File: src/rtl/external_memory_arbiter.sv
// Round-robin arbiter sharing the single external-memory port between the comm (C) and processor (P)
// requesters; one-deep request latch per port, one outstanding transaction, watchdog abort.
module external_memory_arbiter #(
  parameter int BW_BYTE_ADDR   = 26,
  parameter int BW_WORD_ADDR   = 24,
  parameter int TIMEOUT_CYCLES = 4096
) (
  input  logic                    clock_i,
  input  logic                    reset_i,
  input  logic                    reqC_i,
  input  logic                    reqBlockC_i,
  input  logic                    rwC_i,
  input  logic                    clearC_i,
  input  logic [BW_BYTE_ADDR:0]   addC_i,
  input  logic [31:0]             dataC_i,
  output logic [31:0]             dataC_o,
  output logic                    validC_o,
  output logic                    doneC_o,
  output logic                    readyC_o,
  output logic                    errC_o,
  input  logic                    reqP_i,
  input  logic                    reqBlockP_i,
  input  logic                    rwP_i,
  input  logic                    clearP_i,
  input  logic [BW_WORD_ADDR-1:0] addP_i,
  input  logic [31:0]             dataP_i,
  output logic [31:0]             dataP_o,
  output logic                    validP_o,
  output logic                    doneP_o,
  output logic                    readyP_o,
  output logic                    errP_o,
  output logic                    req3_o,
  output logic                    reqBlock3_o,
  output logic                    rw3_o,
  output logic                    clear3_o,
  output logic [BW_BYTE_ADDR:0]   add3_o,
  output logic [31:0]             data3_o,
  input  logic [31:0]             data3_i,
  input  logic                    ready3_i,
  input  logic                    done3_i,
  input  logic                    valid3_i
);

  localparam int AW  = BW_BYTE_ADDR + 1;
  localparam int WDW = $clog2(TIMEOUT_CYCLES);
  localparam logic [WDW-1:0] WD_LAST = WDW'(TIMEOUT_CYCLES - 1);
  localparam logic GNT_C = 1'b0;
  localparam logic GNT_P = 1'b1;

  typedef enum logic [1:0] {
    ST_IDLE = 2'd0,
    ST_BUSY = 2'd1
  } state_t;

  state_t         st_q, st_d;
  logic           grant_q, grant_d;
  logic           lastGrant_q, lastGrant_d;
  logic [WDW-1:0] wdCnt_q, wdCnt_d;
  logic           req3_q, req3_d;
  logic           doneC_q, doneC_d, errC_q, errC_d;
  logic           doneP_q, doneP_d, errP_q, errP_d;
  logic           pendC_q, pendC_d, pendP_q, pendP_d;

  logic                    cBlk_q, cRw_q, cClr_q;
  logic [AW-1:0]           cAdd_q;
  logic [31:0]             cDat_q;
  logic                    pBlk_q, pRw_q, pClr_q;
  logic [BW_WORD_ADDR-1:0] pAdd_q;
  logic [31:0]             pDat_q;

  logic          captureC, captureP;
  logic          busy, gntC, gntP, finish;
  logic [AW-1:0] pAddByte;

  assign captureC = reqC_i && !pendC_q;
  assign captureP = reqP_i && !pendP_q;
  assign pAddByte = AW'({pAdd_q, 2'b00});

  // Request latches only load while their port is not already holding a request.
  always_ff @(posedge clock_i or negedge reset_i) begin
    if (!reset_i) begin
      cBlk_q <= 1'b0;
      cRw_q  <= 1'b0;
      cClr_q <= 1'b0;
      cAdd_q <= '0;
      cDat_q <= '0;
      pBlk_q <= 1'b0;
      pRw_q  <= 1'b0;
      pClr_q <= 1'b0;
      pAdd_q <= '0;
      pDat_q <= '0;
    end else begin
      if (captureC) begin
        cBlk_q <= reqBlockC_i;
        cRw_q  <= rwC_i;
        cClr_q <= clearC_i;
        cAdd_q <= addC_i;
        cDat_q <= dataC_i;
      end
      if (captureP) begin
        pBlk_q <= reqBlockP_i;
        pRw_q  <= rwP_i;
        pClr_q <= clearP_i;
        pAdd_q <= addP_i;
        pDat_q <= dataP_i;
      end
    end
  end

  always_ff @(posedge clock_i or negedge reset_i) begin
    if (!reset_i) begin
      st_q        <= ST_IDLE;
      grant_q     <= GNT_C;
      lastGrant_q <= GNT_P;
      wdCnt_q     <= '0;
      req3_q      <= 1'b0;
      doneC_q     <= 1'b0;
      errC_q      <= 1'b0;
      doneP_q     <= 1'b0;
      errP_q      <= 1'b0;
      pendC_q     <= 1'b0;
      pendP_q     <= 1'b0;
    end else begin
      st_q        <= st_d;
      grant_q     <= grant_d;
      lastGrant_q <= lastGrant_d;
      wdCnt_q     <= wdCnt_d;
      req3_q      <= req3_d;
      doneC_q     <= doneC_d;
      errC_q      <= errC_d;
      doneP_q     <= doneP_d;
      errP_q      <= errP_d;
      pendC_q     <= pendC_d;
      pendP_q     <= pendP_d;
    end
  end

  always_comb begin
    st_d        = st_q;
    grant_d     = grant_q;
    lastGrant_d = lastGrant_q;
    wdCnt_d     = wdCnt_q;
    req3_d      = 1'b0;
    doneC_d     = 1'b0;
    errC_d      = 1'b0;
    doneP_d     = 1'b0;
    errP_d      = 1'b0;
    pendC_d     = pendC_q | captureC;
    pendP_d     = pendP_q | captureP;
    finish      = 1'b0;

    case (st_q)
      ST_IDLE: begin
        if (ready3_i && (pendC_q || pendP_q)) begin
          // On a tie the port that was not served last wins.
          if (pendC_q && pendP_q) grant_d = ~lastGrant_q;
          else                    grant_d = pendP_q ? GNT_P : GNT_C;
          req3_d  = 1'b1;
          wdCnt_d = '0;
          st_d    = ST_BUSY;
        end
      end
      ST_BUSY: begin
        finish = done3_i || (wdCnt_q == WD_LAST);
        if (finish) begin
          if (grant_q == GNT_C) begin
            doneC_d = 1'b1;
            errC_d  = !done3_i;
            pendC_d = 1'b0;
          end else begin
            doneP_d = 1'b1;
            errP_d  = !done3_i;
            pendP_d = 1'b0;
          end
          lastGrant_d = grant_q;
          st_d        = ST_IDLE;
        end else begin
          wdCnt_d = wdCnt_q + 1'b1;
        end
      end
      default: st_d = ST_IDLE;
    endcase
  end

  assign busy = (st_q == ST_BUSY);
  assign gntC = busy && (grant_q == GNT_C);
  assign gntP = busy && (grant_q == GNT_P);

  assign req3_o      = req3_q;
  assign reqBlock3_o = (gntC && cBlk_q) || (gntP && pBlk_q);
  assign rw3_o       = (gntC && cRw_q) || (gntP && pRw_q);
  assign clear3_o    = (gntC && cClr_q) || (gntP && pClr_q);
  assign add3_o      = gntC ? cAdd_q : (gntP ? pAddByte : '0);
  assign data3_o     = gntC ? cDat_q : (gntP ? pDat_q : '0);

  assign dataC_o  = gntC ? data3_i : '0;
  assign validC_o = gntC && valid3_i;
  assign dataP_o  = gntP ? data3_i : '0;
  assign validP_o = gntP && valid3_i;

  assign doneC_o  = doneC_q;
  assign errC_o   = errC_q;
  assign readyC_o = !pendC_q;
  assign doneP_o  = doneP_q;
  assign errP_o   = errP_q;
  assign readyP_o = !pendP_q;

endmodule

File: config.mk
export PLATFORM = ihp-sg13g2
export DESIGN_NAME = external_memory_arbiter
export DESIGN_NICKNAME = d
export VERILOG_FILES = /design/src/rtl/external_memory_arbiter.sv
export SDC_FILE = /design/constraint.sdc
export NUM_CORES = 1
export LEC_CHECK = 0
export ABC_AREA = 1
export BUFFER_PORTS_ARGS = -buffer_cell sg13g2_buf_4
export CORE_ASPECT_RATIO = 2
export CORE_MARGIN = 20
export CORE_UTILIZATION = 34
export CTS_CLUSTER_DIAMETER = 80
export DETAILED_ROUTE_END_ITERATION = 12
export PLACE_DENSITY = 0.67
export SLEW_MARGIN = 15
export SYNTH_ARGS = -nofsm -noshare
export SYNTH_HDL_FRONTEND = slang
export SYNTH_SLANG_ARGS = --single-unit
File: constraint.sdc
create_clock -name clock_i -period 1.59 [get_ports clock_i]
set_input_delay 0.2385 -clock clock_i [delete_from_list [all_inputs] [get_ports clock_i]]
set_output_delay 0.2385 -clock clock_i [all_outputs]
set_load 0.01 [all_outputs]
Yosys cells after proc, flatten, opt, wreduce, memory -nomap -nowiden --
Cells that the tools add are included.
Cells by class: add/subtract/negate cells 1, equal/unequal tests 5, mux-type cells 34, bitwise gates (word level) 4, reduce and logical (&&, ||, !) cells 28
Operator list (number):
- 32-bit two-way mux | 4
- 27-bit two-way mux | 1
- 26-bit two-way mux | 1
- 12-bit two-way mux | 2
- 12-bit one-hot mux with 2 select lines | 1
- 1-bit two-way mux | 22
- 1-bit logical AND | 14
- 12-bit by 1-bit adder with 12-bit output, second input constant | 1
- 12-bit == test, second input constant | 1
- 2-bit AND reduction | 3
- 1-bit logical OR | 5
- 2-bit two-way mux | 2
- 2-bit inequality test, second input constant | 2
- 2-bit one-hot mux with 2 select lines | 1
- 1-bit logical NOT | 3
- 3-bit AND reduction | 1
- 2-bit by 1-bit == test with 1-bit output, second input constant | 1
- 2-bit logical NOT | 1
- 2-bit by 1-bit inequality test with 1-bit output, second input constant | 1
- 1-bit inverter | 2
- 1-bit OR | 2
- 2-bit nonzero test | 1
Word-level totals: register bits after elaboration 144, input bits 160, output and inout port bits 135, word-level logic and storage cells 93

Logic depth before layout (Yosys ltp) --
Gate-level depths: netlist of the first run.
depth in word-level cells 6, gate-level depth with buffers 11

Worst setup path after synthesis of the first run --
OpenSTA, ideal clock, no wires.
path type register to register, start point register wdCnt_q[0], end point register wdCnt_q[2], data arrival time 1.292 ns, path slack 0.179 ns, stages on the path, launching flop included 12, path buffers 2, clock period less this slack 1.411 ns, path through dfrbpq_1 nand2_2 nor3_2 nand4_1 nor3_2 nand4_1 nand3_1 buf_4 nand2_2 buf_8 nand2_2 nand2_2
On the way: cells in the longest elaborated chain, start to end 4
Ends and longest elaborated chain:
- start, declared | line 58 | logic [WDW-1:0] wdCnt_q, wdCnt_d;
- start signal, assigned | line 127 | wdCnt_q <= wdCnt_d;
- branches (longest 4 deep; another with 12-bit by 1-bit adder with 12-bit output)
Several ways; the timed one is not identified. The select of a mux whose other input is x is not followed. A chain may end at the register's enable or synchronous reset.

Final worst setup path of the first run --
start point register wdCnt_q[0], end point register pendP_q
On the way: cells in the longest elaborated chain, start to end 4
Ends and longest elaborated chain:
- 12-bit == test | line 164 | finish = done3_i || (wdCnt_q == WD_LAST);
- 1-bit logical OR | line 164
- 1-bit two-way mux | line 165 | if (finish) begin
- 1-bit two-way mux | line 152 | case (st_q)
- via pendP_d | line 62 | logic pendC_q, pendC_d, pendP_q, pendP_d;
- end signal, assigned | line 134 | pendP_q <= pendP_d;
- end, declared | line 62
The timed path passes the listed nets, and every way through them passes these cells.

==> flow_metrics.env, run 1 <==
export IMPL_status="finished, violations left"
export IMPL_violations="fanout limit"
export IMPL_max_cap_viol_count=0
export IMPL_final_antenna_net_count=0
export IMPL_dr_pass1_iters=4
export IMPL_post_route_util_pct=53.3
export IMPL_area_growth_pct=53.5
export IMPL_gp_congestion=0.622
export IMPL_synth_seq_cells=143
export IMPL_max_slew_margin_pct=89.7
export IMPL_drc_errors=0
export IMPL_fin_crit_sh_pct=93.5
export IMPL_setup_viol=0
export IMPL_drt_total_wl_um=34700
export IMPL_overflow=0
export IMPL_start_util_pct=34.7
export IMPL_pre_cts_ws_ns=0.137
export IMPL_synth_top_cell_area_share_pct=56.7
export IMPL_antenna_found_initial=0
export IMPL_dr_wl_metal3_um=14800
export IMPL_yosysUniqueCellTypes=20
export IMPL_rows=70
export IMPL_hpwl_um=29100
export IMPL_synthesis_nets=915
export IMPL_path_class="flop to flop"
export IMPL_fmax_ghz=0.673
export IMPL_die_w_um=175
export IMPL_fin_tns_setup_ns=0
export IMPL_hold_viol=0
export IMPL_drive_gt1_share_pct=34.7
export IMPL_dieArea_um2=54100
export IMPL_wl_metal4_um=707
export IMPL_htree_levels=5
export IMPL_max_vdd_ir_drop_mv=13.4
export IMPL_critPathCaptureType="flop"
export IMPL_ys_seq_area_share_pct=56.7
export IMPL_nWellTaps=0
export IMPL_power_leakage_uw=1.20
export IMPL_insertedDiodeCount=0
export IMPL_yosysWarnings=1
export IMPL_grt_max_degree=17
export IMPL_drt_iter0_drc=302
export IMPL_finalCriticalPeriod_ns=1.49
export IMPL_die_y_um=309
export IMPL_layout_setup_ws_ns=0.104
export IMPL_hold_path_class="primary input to flop"
export IMPL_synth_top_area_cell="dfrbpq_1"
export IMPL_hold_slack_ns=0.0455
export IMPL_avgSynthCellArea_um2=16.4
export IMPL_io_pins=295
export IMPL_cts_tree="done"
export IMPL_synth_area_leaders="dfrbpq_1, mux2_1, nor2_1"
export IMPL_worstPathRequired_ns=1.83
export IMPL_drv_fanout=1
export IMPL_grt_pass1_wl_um=50700
export IMPL_cts_buffers=49
export IMPL_first_global_vias=6503
export IMPL_topRoutingLayerUsed="Metal4"
export IMPL_metal2_length_um=19200
export IMPL_io_buffers=294
export IMPL_core_um2=35600
export IMPL_placed_area_um2=17200
export IMPL_slew_violations=0
export IMPL_grt_use_total_pct=8.66
export IMPL_cts_sinks=143
export IMPL_synth_cells=755
export IMPL_worst_pin_slew_ns=0.258
export IMPL_clock_latency_ns=0.37
export IMPL_path_clk_slew_ns=0.03
export IMPL_fin_area_um2=18900
export IMPL_syn_area_um2=12300
export IMPL_power_density_nw_per_um2=837
export IMPL_vias=6225
export IMPL_cts_root_buffer="buf_8"
export IMPL_clock_skew_ns=0.00784
export IMPL_clockBufferDepth=3
export IMPL_start_kind="flop"
export IMPL_avgRoutedWirePerCell_um=29.2
export IMPL_viasPerCell=5.25
export IMPL_nNetsFinal=1333
export IMPL_cp_max_fo=4
export IMPL_arrival_ns=1.73
==> power breakdown <==
part	internal, µW	switching, µW
sequential	6920	401
clock	3010	1310
combinational	2250	1980
==> state kept, by name (all words and copies together) (netlist names), 12 cells and up <==
| name | flops |
|---|---|
| wdCnt_q | 12 |
| pAdd_q | 24 |
| cAdd_q | 27 |
| cDat_q | 32 |
| pDat_q | 32 |
==> layout make-up <==
type                    instances  area (µm²)
clock buffers                  49        1500
multi-input cells             457        4390
inverters                     110         608
fillers                      2028       16600
flip-flops and latches        143        7010
repair buffers                412        5360
clock inverters                15        81.6
==> worst max-delay path, cell delays in order, from the launching register on <==
cell and delay, ns:
dfrbpq_1 0.22, nand2_2 0.09, nor3_2 0.14, nand4_1 0.14, buf_2 0.11, nor3_2 0.09
nand4_1 0.14, buf_1 0.13, nand2_1 0.04, nand2_1 0.09, nor2_1 0.12, a21oi_1 0.05
==> logic make-up (layout without fill, tap and decap cells) <==
logic type             Yosys count  after routing  share of synthesized area, %
multiplexers                    62             62                          9.11
buffers and inverters          155            586                          7.83
flip-flops                     143            143                          56.7
AO/OA/AOI/OAI                  126            126                          9.27
AND/OR/NAND/NOR                269            269                          17.0
==> synthesized netlist by cell type <==
master,number
dfrbpq_1,143
nor2_1,142
inv_1,109
nand2_1,74
a21oi_1,64
mux2_1,62
o21ai_1,61
buf_1,42
nand2_2,20
nand3_1,13
nor3_1,10
nor2b_1,4
buf_8,2
nand4_1,2
nor3_2,2
a22oi_1,1
and2_1,1
buf_4,1
inv_2,1
nand2b_1,1
==> stage by stage <==
| step | instances | power, µW |
|---|---|---|
| floorplan | 755 | 9160 |
| global placement | 1114 | 11500 |
| detailed placement | 1115 | 11500 |
| CTS | 1179 | 15900 |
| global route | 1186 | 16600 |
| finish | 1186 | 15900 |
==> what timing repair did <==
item | CTS | global route
pin swaps | 0 | 4
endpoints found under the hold margin | 0 | 1
setup endpoints to repair | 53 | 108
setup buffers | 0 | 6
hold buffers | 0 | 1
resized for setup | 10 | 27
==> cells in the final DEF (no fill, tap or decap), drive strengths merged <==
master,instances
buf,460
dfrbpq,143
nor2,142
inv,125
nand2,94
a21oi,64
mux2,62
o21ai,61
nand3,13
nor3,12
nor2b,4
nand4,2
and2,1
nand2b,1
a22oi,1
dlygate4sd3,1
==> per-layer routing <==
metal / GRT usage [%] / vias up
Metal5: 0 / -
Metal4: 0.0253 / 0
Metal3: 12.8 / 110
Metal2: 23.2 / 2760
Metal1: - / 3355
==> final timing paths <==
| path | from | to | cells past startpoint | slack (ns) |
|---|---|---|---|---|
| setup / recovery | wdCnt_q[0]$_DFFE_PN0P_ | pendP_q$_DFF_PN0_ | 11 | 0.10 |
| hold / removal | addP_i[11] | pAdd_q[11]$_DFFE_PN0P_ | 3 | 0.05 |
| setup reg to reg | wdCnt_q[0]$_DFFE_PN0P_ | pendP_q$_DFF_PN0_ | 11 | 0.10 |
| hold reg to reg | pAdd_q[14]$_DFFE_PN0P_ | pAdd_q[14]$_DFFE_PN0P_ | 2 | 0.29 |
| max in group asynchronous | reset_i | pDat_q[13]$_DFFE_PN0P_ | 3 | 0.96 |
| min in group asynchronous | reset_i | pAdd_q[12]$_DFFE_PN0P_ | 2 | 0.19 |
No activity file was read; power rests on OpenSTA's default activity.
==> run 2: changes to the inputs <==
--- a/config.mk
+++ b/config.mk
@@ -11,8 +11,10 @@
 export CORE_MARGIN = 20
 export CORE_UTILIZATION = 34
 export CTS_CLUSTER_DIAMETER = 80
+export CTS_CLUSTER_SIZE = 8
 export DETAILED_ROUTE_END_ITERATION = 12
 export PLACE_DENSITY = 0.67
+export RECOVER_POWER = 25
 export SLEW_MARGIN = 15
 export SYNTH_ARGS = -nofsm -noshare
 export SYNTH_HDL_FRONTEND = slang
==> run 2 against run 1 <==
Net effect:
- the run still ends with fanout limit unresolved
- register-to-register slack barely moved
- routed wire length barely moved
- setup slack improved by 0.0019 ns
- clock power barely moved
- first-iteration DRC count rose by 5.6%
- cell count did not move
- critical path depth did not move
- die area did not move
- combinational power barely moved
- sequential power barely moved
- highest routed layer is now Metal5
==> flow_metrics.env, run 2 (synthesized netlist as in run 1, its figures left out) <==
export IMPL_drt_total_wl_um=34700
export IMPL_pwr_share_comb_pct=26.7
export IMPL_path_clk_slew_ns=0.03
export IMPL_fin_area_um2=18900
export IMPL_holdPathStages=3
export IMPL_slew_violations=0
export IMPL_min_from="addP_i[11]"
export IMPL_insertedDiodeCount=0
export IMPL_timing_rr_end="pendP_q$_DFF_PN0_"
export IMPL_p_clk_share_pct=27.2
export IMPL_cts_buffers=49
export IMPL_power_density_nw_per_um2=838
export IMPL_antenna_found_initial=0
export IMPL_max_cap_viol_count=0
export IMPL_grt_max_degree=17
export IMPL_grt_pass1_wl_um=50700
export IMPL_overflow=0
export IMPL_drt_iter0_drc=319
export IMPL_cp_max_fo=4
export IMPL_p_seq_share_pct=46.1
export IMPL_power_leakage_uw=1.20
export IMPL_drc_errors=0
export IMPL_gp_congestion=0.622
export IMPL_r2r_slack_ns=0.11
export IMPL_dieArea_um2=54100
export IMPL_layout_setup_ws_ns=0.106
export IMPL_drive_gt1_share_pct=34.4
export IMPL_cts_sinks=143
export IMPL_arrival_ns=1.73
export IMPL_fmax_ghz=0.674
export IMPL_core_um2=35600
export IMPL_crit_path_start="wdCnt_q[0]$_DFFE_PN0P_"
export IMPL_post_route_util_pct=53.2
export IMPL_fin_tns_setup_ns=0
export IMPL_hold_path_class="primary input to flop"
export IMPL_reg_top3="cDat_q: 32 flops, pDat_q: 32 flops, cAdd_q: 27 flops"
export IMPL_max_slew_margin_pct=89.5
export IMPL_dr_pass1_iters=4
export IMPL_switchingPower_uw=3680
export IMPL_die_y_um=309
export IMPL_worst_pin_slew_ns=0.262
export IMPL_final_common_cell="buf_4"
export IMPL_hpwl_um=29100
export IMPL_hold_path_endpoint="pAdd_q[11]$_DFFE_PN0P_"
export IMPL_hold_viol=0
export IMPL_slowest_delay_ns=0.22
export IMPL_io_pins=295
export IMPL_cts_tree="done"
export IMPL_io_buffers=294
export IMPL_drv_fanout=1
export IMPL_final_antenna_net_count=0
export IMPL_die_w_um=175
export IMPL_path_cells="nand2_2 > nor3_2 > nand4_1 > buf_2 > nor3_2 > nand4_1 > buf_1 > nand2_1 > nand2_1 > nor2_1 > a21oi_1"
export IMPL_vias=6231
export IMPL_start_kind="flop"
export IMPL_crit_slowest_cell="dfrbpq_1"
export IMPL_rows=70
export IMPL_cts_root_buffer="buf_8"
export IMPL_nWellTaps=0
export IMPL_area_growth_pct=53.4
export IMPL_grt_use_total_pct=8.66
export IMPL_violations="fanout limit"
export IMPL_critical_path_depth=11
export IMPL_pre_cts_ws_ns=0.137
export IMPL_worstPathRequired_ns=1.83
export IMPL_cp_top_family="simple AND/OR/NAND/NOR gates"
export IMPL_dr_wl_metal3_um=14800
export IMPL_placed_area_um2=17200
export IMPL_htree_levels=5
export IMPL_first_global_vias=6503
export IMPL_nNetsFinal=1333
export IMPL_wl_metal4_um=600
export IMPL_critPathBufInv=2
export IMPL_avgRoutedWirePerCell_um=29.2
export IMPL_path_class="flop to flop"
export IMPL_p_int_uw=12200
export IMPL_clock_latency_ns=0.37
export IMPL_ff2ff_path_depth=11
export IMPL_critPathCaptureType="flop"
export IMPL_switching_share_pct=23.2
export IMPL_metal2_length_um=19200
export IMPL_clock_skew_ns=0.00791
export IMPL_viasPerCell=5.25
export IMPL_finalCriticalPeriod_ns=1.48
export IMPL_status="finished, violations left"
export IMPL_worstReg2RegStart="wdCnt_q[0]$_DFFE_PN0P_"
export IMPL_setup_viol=0
export IMPL_final_cell_mix="buf_4, dfrbpq_1, nor2_1"
export IMPL_fin_crit_sh_pct=93.4
export IMPL_start_util_pct=34.7
export IMPL_max_vdd_ir_drop_mv=13.3
export IMPL_clockBufferDepth=3
[run 2: changes by cell type in the layout (fill, tap and decap cells not counted)]
cell   change
buf_1      +3
buf_2      -1
buf_4      -2
[run 2: layer usage]
metal / global-route usage, % / up-vias / part of all wire (%)
Metal4: 0.0253 / 2 / 1.7
Metal3: 12.8 / 98 / 43
Metal1: - / 3353 / -
Metal2: 23.2 / 2778 / 56
Metal5: 0 / - / 0.012
[run 2: worst max path at each step]
stage                         endpoint
3_5_place_dp   wdCnt_q[10]$_DFFE_PN0P_
5_1_grt        lastGrant_q$_DFFE_PN1P_
3_3_place_gp    wdCnt_q[2]$_DFFE_PN0P_
2_1_floorplan   wdCnt_q[2]$_DFFE_PN0P_
4_1_cts                      add3_o[3]
6_report             pendP_q$_DFF_PN0_
[run 2: layout make-up]
cell class / count / area [µm²]
clock buffer: 49 / 1500
clock inverter: 15 / 81.6
inverter: 110 / 608
fill: 2031 / 16600
sequential: 143 / 7010
timing repair buffer: 412 / 5340
multi-input combinational: 457 / 4390
[run 2: repair_timing]
action | CTS | global route
pin swaps | 0 | 4
hold buffers | 0 | 1
endpoints found under the hold margin | 0 | 1
resized for setup | 10 | 27
setup buffers | 0 | 6
setup endpoints to repair | 53 | 108
[run 2: per-stage QoR]
step           hold slack (ns)  instances  total power (µW)
2_1_floorplan            0.267        755              9160
3_3_place_gp             0.280       1114             11500
3_5_place_dp             0.284       1115             11500
4_1_cts                0.00756       1179             15900
5_1_grt                0.00784       1186             16600
6_report                0.0454       1186             15900
[run 2: worst register-to-register path, stage by stage, from the launching register on]
cell and delay [ns]:
dfrbpq_1 0.22, nand2_2 0.09, nor3_2 0.15, nand4_1 0.14
buf_2 0.11, nor3_2 0.08, nand4_1 0.14, buf_1 0.13
nand2_1 0.04, nand2_1 0.09, nor2_1 0.12, a21oi_1 0.05
[run 2: power groups by stage]
stage               Clock (µW)  Combinational, µW  Sequential (µW)
global route              4530               4650             7420
CTS                       4360               4220             7330
detailed placement           0               4170             7360
finish                    4320               4230             7320
global placement             0               4120             7330
floorplan                    0               1940             7220
==> run 3: changes to the inputs <==
==> constraint.sdc (replaced) <==
create_clock -name clock_i -period 1.8 [get_ports clock_i]
set_input_delay 0.27 -clock clock_i [delete_from_list [all_inputs] [get_ports clock_i]]
set_output_delay 0.27 -clock clock_i [all_outputs]
set_load 0.01 [all_outputs]
==> run 3 against run 2 <==
Net effect:
- final area shrank 1.5%
- hold slack gained 0.0052 ns
- clock skew is 0.0036 ns lower
- the run still ends with fanout limit unresolved
- clock-buffer cell count stayed put
- cell count fell by 1.4%
- global-route usage is 0.13 points higher
- register-to-register slack better by 0.09 ns
- largest power group unchanged
==> flow_metrics.env, run 3 (synthesized netlist as in run 1, its figures left out) <==
export IMPL_final_cell_mix="buf_4, dfrbpq_1, nor2_1"
export IMPL_grt_pass1_wl_um=51000
export IMPL_vias=6159
export IMPL_max_slew_margin_pct=88.7
export IMPL_start_util_pct=34.7
export IMPL_drv_fanout=1
export IMPL_wl_metal4_um=729
export IMPL_antenna_found_initial=0
export IMPL_grt_max_degree=17
export IMPL_final_antenna_net_count=0
export IMPL_rsz0062_at_grt="no"
export IMPL_crit_slowest_cell="dfrbpq_1"
export IMPL_ctsHoldBuffers=0
export IMPL_violations="fanout limit"
export IMPL_drt_total_wl_um=34900
export IMPL_power_density_nw_per_um2=745
export IMPL_drive_gt1_share_pct=33.4
export IMPL_cts_sinks=143
export IMPL_cts_tree="done"
export IMPL_p_clk_share_pct=27.5
export IMPL_dr_pass1_iters=4
export IMPL_path_cells="inv_1 > nor2_2 > inv_2 > buf_2 > buf_1 > nor2_1 > buf_4"
export IMPL_worstPathRequired_ns=1.53
export IMPL_p_int_uw=10600
export IMPL_die_y_um=309
export IMPL_final_common_cell="buf_4"
export IMPL_area_growth_pct=51.0
export IMPL_slew_violations=0
export IMPL_insertedDiodeCount=0
export IMPL_io_pins=295
export IMPL_max_vdd_ir_drop_mv=11.9
export IMPL_dr_wl_metal3_um=14700
export IMPL_arrival_ns=1.38
export IMPL_clockBufferDepth=3
export IMPL_status="finished, violations left"
export IMPL_gp_congestion=0.635
export IMPL_core_um2=35600
export IMPL_drt_iter0_drc=240
export IMPL_clock_skew_ns=0.00436
export IMPL_cts_root_buffer="buf_8"
export IMPL_avgRoutedWirePerCell_um=29.9
export IMPL_path_class="flop to output pin"
export IMPL_htree_levels=5
export IMPL_overflow=0
export IMPL_switchingPower_uw=3240
export IMPL_cp_max_fo=7
export IMPL_critPathCaptureType="output pin"
export IMPL_fin_tns_setup_ns=0
export IMPL_critPathBufInv=5
export IMPL_nWellTaps=0
export IMPL_finalCriticalPeriod_ns=1.65
export IMPL_path_clk_slew_ns=0.03
export IMPL_dieArea_um2=54100
export IMPL_hold_path_class="primary input to flop"
export IMPL_pwr_share_comb_pct=26.0
export IMPL_setup_viol=0
export IMPL_viasPerCell=5.27
export IMPL_pre_cts_ws_ns=0.235
export IMPL_power_leakage_uw=1.21
export IMPL_io_buffers=294
export IMPL_rows=70
export IMPL_cp_top_family="buffers and inverters"
export IMPL_fin_crit_sh_pct=91.8
export IMPL_metal2_length_um=19500
export IMPL_cts_buffers=49
export IMPL_hold_slack_ns=0.0506
export IMPL_start_kind="flop"
export IMPL_hpwl_um=29300
export IMPL_drc_errors=0
export IMPL_max_cap_viol_count=0
export IMPL_first_global_vias=6392
export IMPL_topRoutingLayerUsed="Metal4"
export IMPL_p_seq_share_pct=46.5
export IMPL_hold_viol=0
export IMPL_clock_latency_ns=0.37
export IMPL_die_w_um=175
export IMPL_layout_setup_ws_ns=0.148
export IMPL_fmax_ghz=0.605
export IMPL_worst_pin_slew_ns=0.282
export IMPL_slowest_delay_ns=0.25
export IMPL_nNetsFinal=1316
export IMPL_switching_share_pct=23.4
export IMPL_grt_use_total_pct=8.79
export IMPL_reg_top3="cDat_q: 32 flops, pDat_q: 32 flops, cAdd_q: 27 flops"
-- run 3: changes by cell type in the layout (fill, tap and decap cells not counted), sizes merged --
cell and change:
buf -16, dlygate4sd3 -1
-- run 3: area by class of cell --
class	instances	area, µm²
Clock buffer	49	1500
Timing Repair Buffer	395	5070
Sequential cell	143	7010
Fill cell	2044	16900
Inverter	110	602
Clock inverter	15	81.6
Multi-Input combinational cell	457	4380
-- run 3: what timing repair did --
action                     4_1_cts  5_1_grt
resized for setup                0       11
setup endpoints to repair        0       66
setup buffers                    0        2
-- run 3: stage by stage --
step | cell area [µm²] | std cells | util (%) | total power [µW]
after floorplan | 12300 | 755 | - | 8090
after global placement | 17000 | 1103 | 47.8 | 10100
after detailed placement | 17000 | 1103 | 47.8 | 10100
after CTS | 18600 | 1167 | 52.3 | 14000
after global routing | 18600 | 1169 | 52.4 | 14600
final | 18600 | 1169 | 52.4 | 13900
-- run 3: power by group through the flow --
| stage | Sequential, µW | Combinational [µW] | Clock, µW |
|---|---|---|---|
| 2_1_floorplan | 6380 | 1720 | 0 |
| 3_3_place_gp | 6480 | 3580 | 0 |
| 3_5_place_dp | 6500 | 3620 | 0 |
| 4_1_cts | 6470 | 3650 | 3860 |
| 5_1_grt | 6550 | 3980 | 4020 |
| 6_report | 6460 | 3610 | 3820 |
-- run 3: routing by layer --
metal	track usage (%)	up-vias
Metal3	12.6	84
Metal2	23.9	2751
Metal1	-	3324
Metal5	0	-
Metal4	0.152	0
-- run 3: path summary, 6_finish.rpt --
kind | startpoint | end | slack, ns | depth (start not counted)
setup reg to reg | wdCnt_q[0]$_DFFE_PN0P_ | wdCnt_q[7]$_DFFE_PN0P_ | 0.20 | 9
hold reg to reg | pAdd_q[16]$_DFFE_PN0P_ | pAdd_q[16]$_DFFE_PN0P_ | 0.29 | 2
max in group asynchronous | reset_i | pAdd_q[20]$_DFFE_PN0P_ | 0.98 | 3
hold / removal | done3_i | errC_o$_DFF_PN0_ | 0.05 | 2
min in group asynchronous | reset_i | pDat_q[30]$_DFFE_PN0P_ | 0.40 | 2
setup / recovery | st_q[0]$_DFFE_PN0P_ | dataC_o[18] | 0.15 | 7
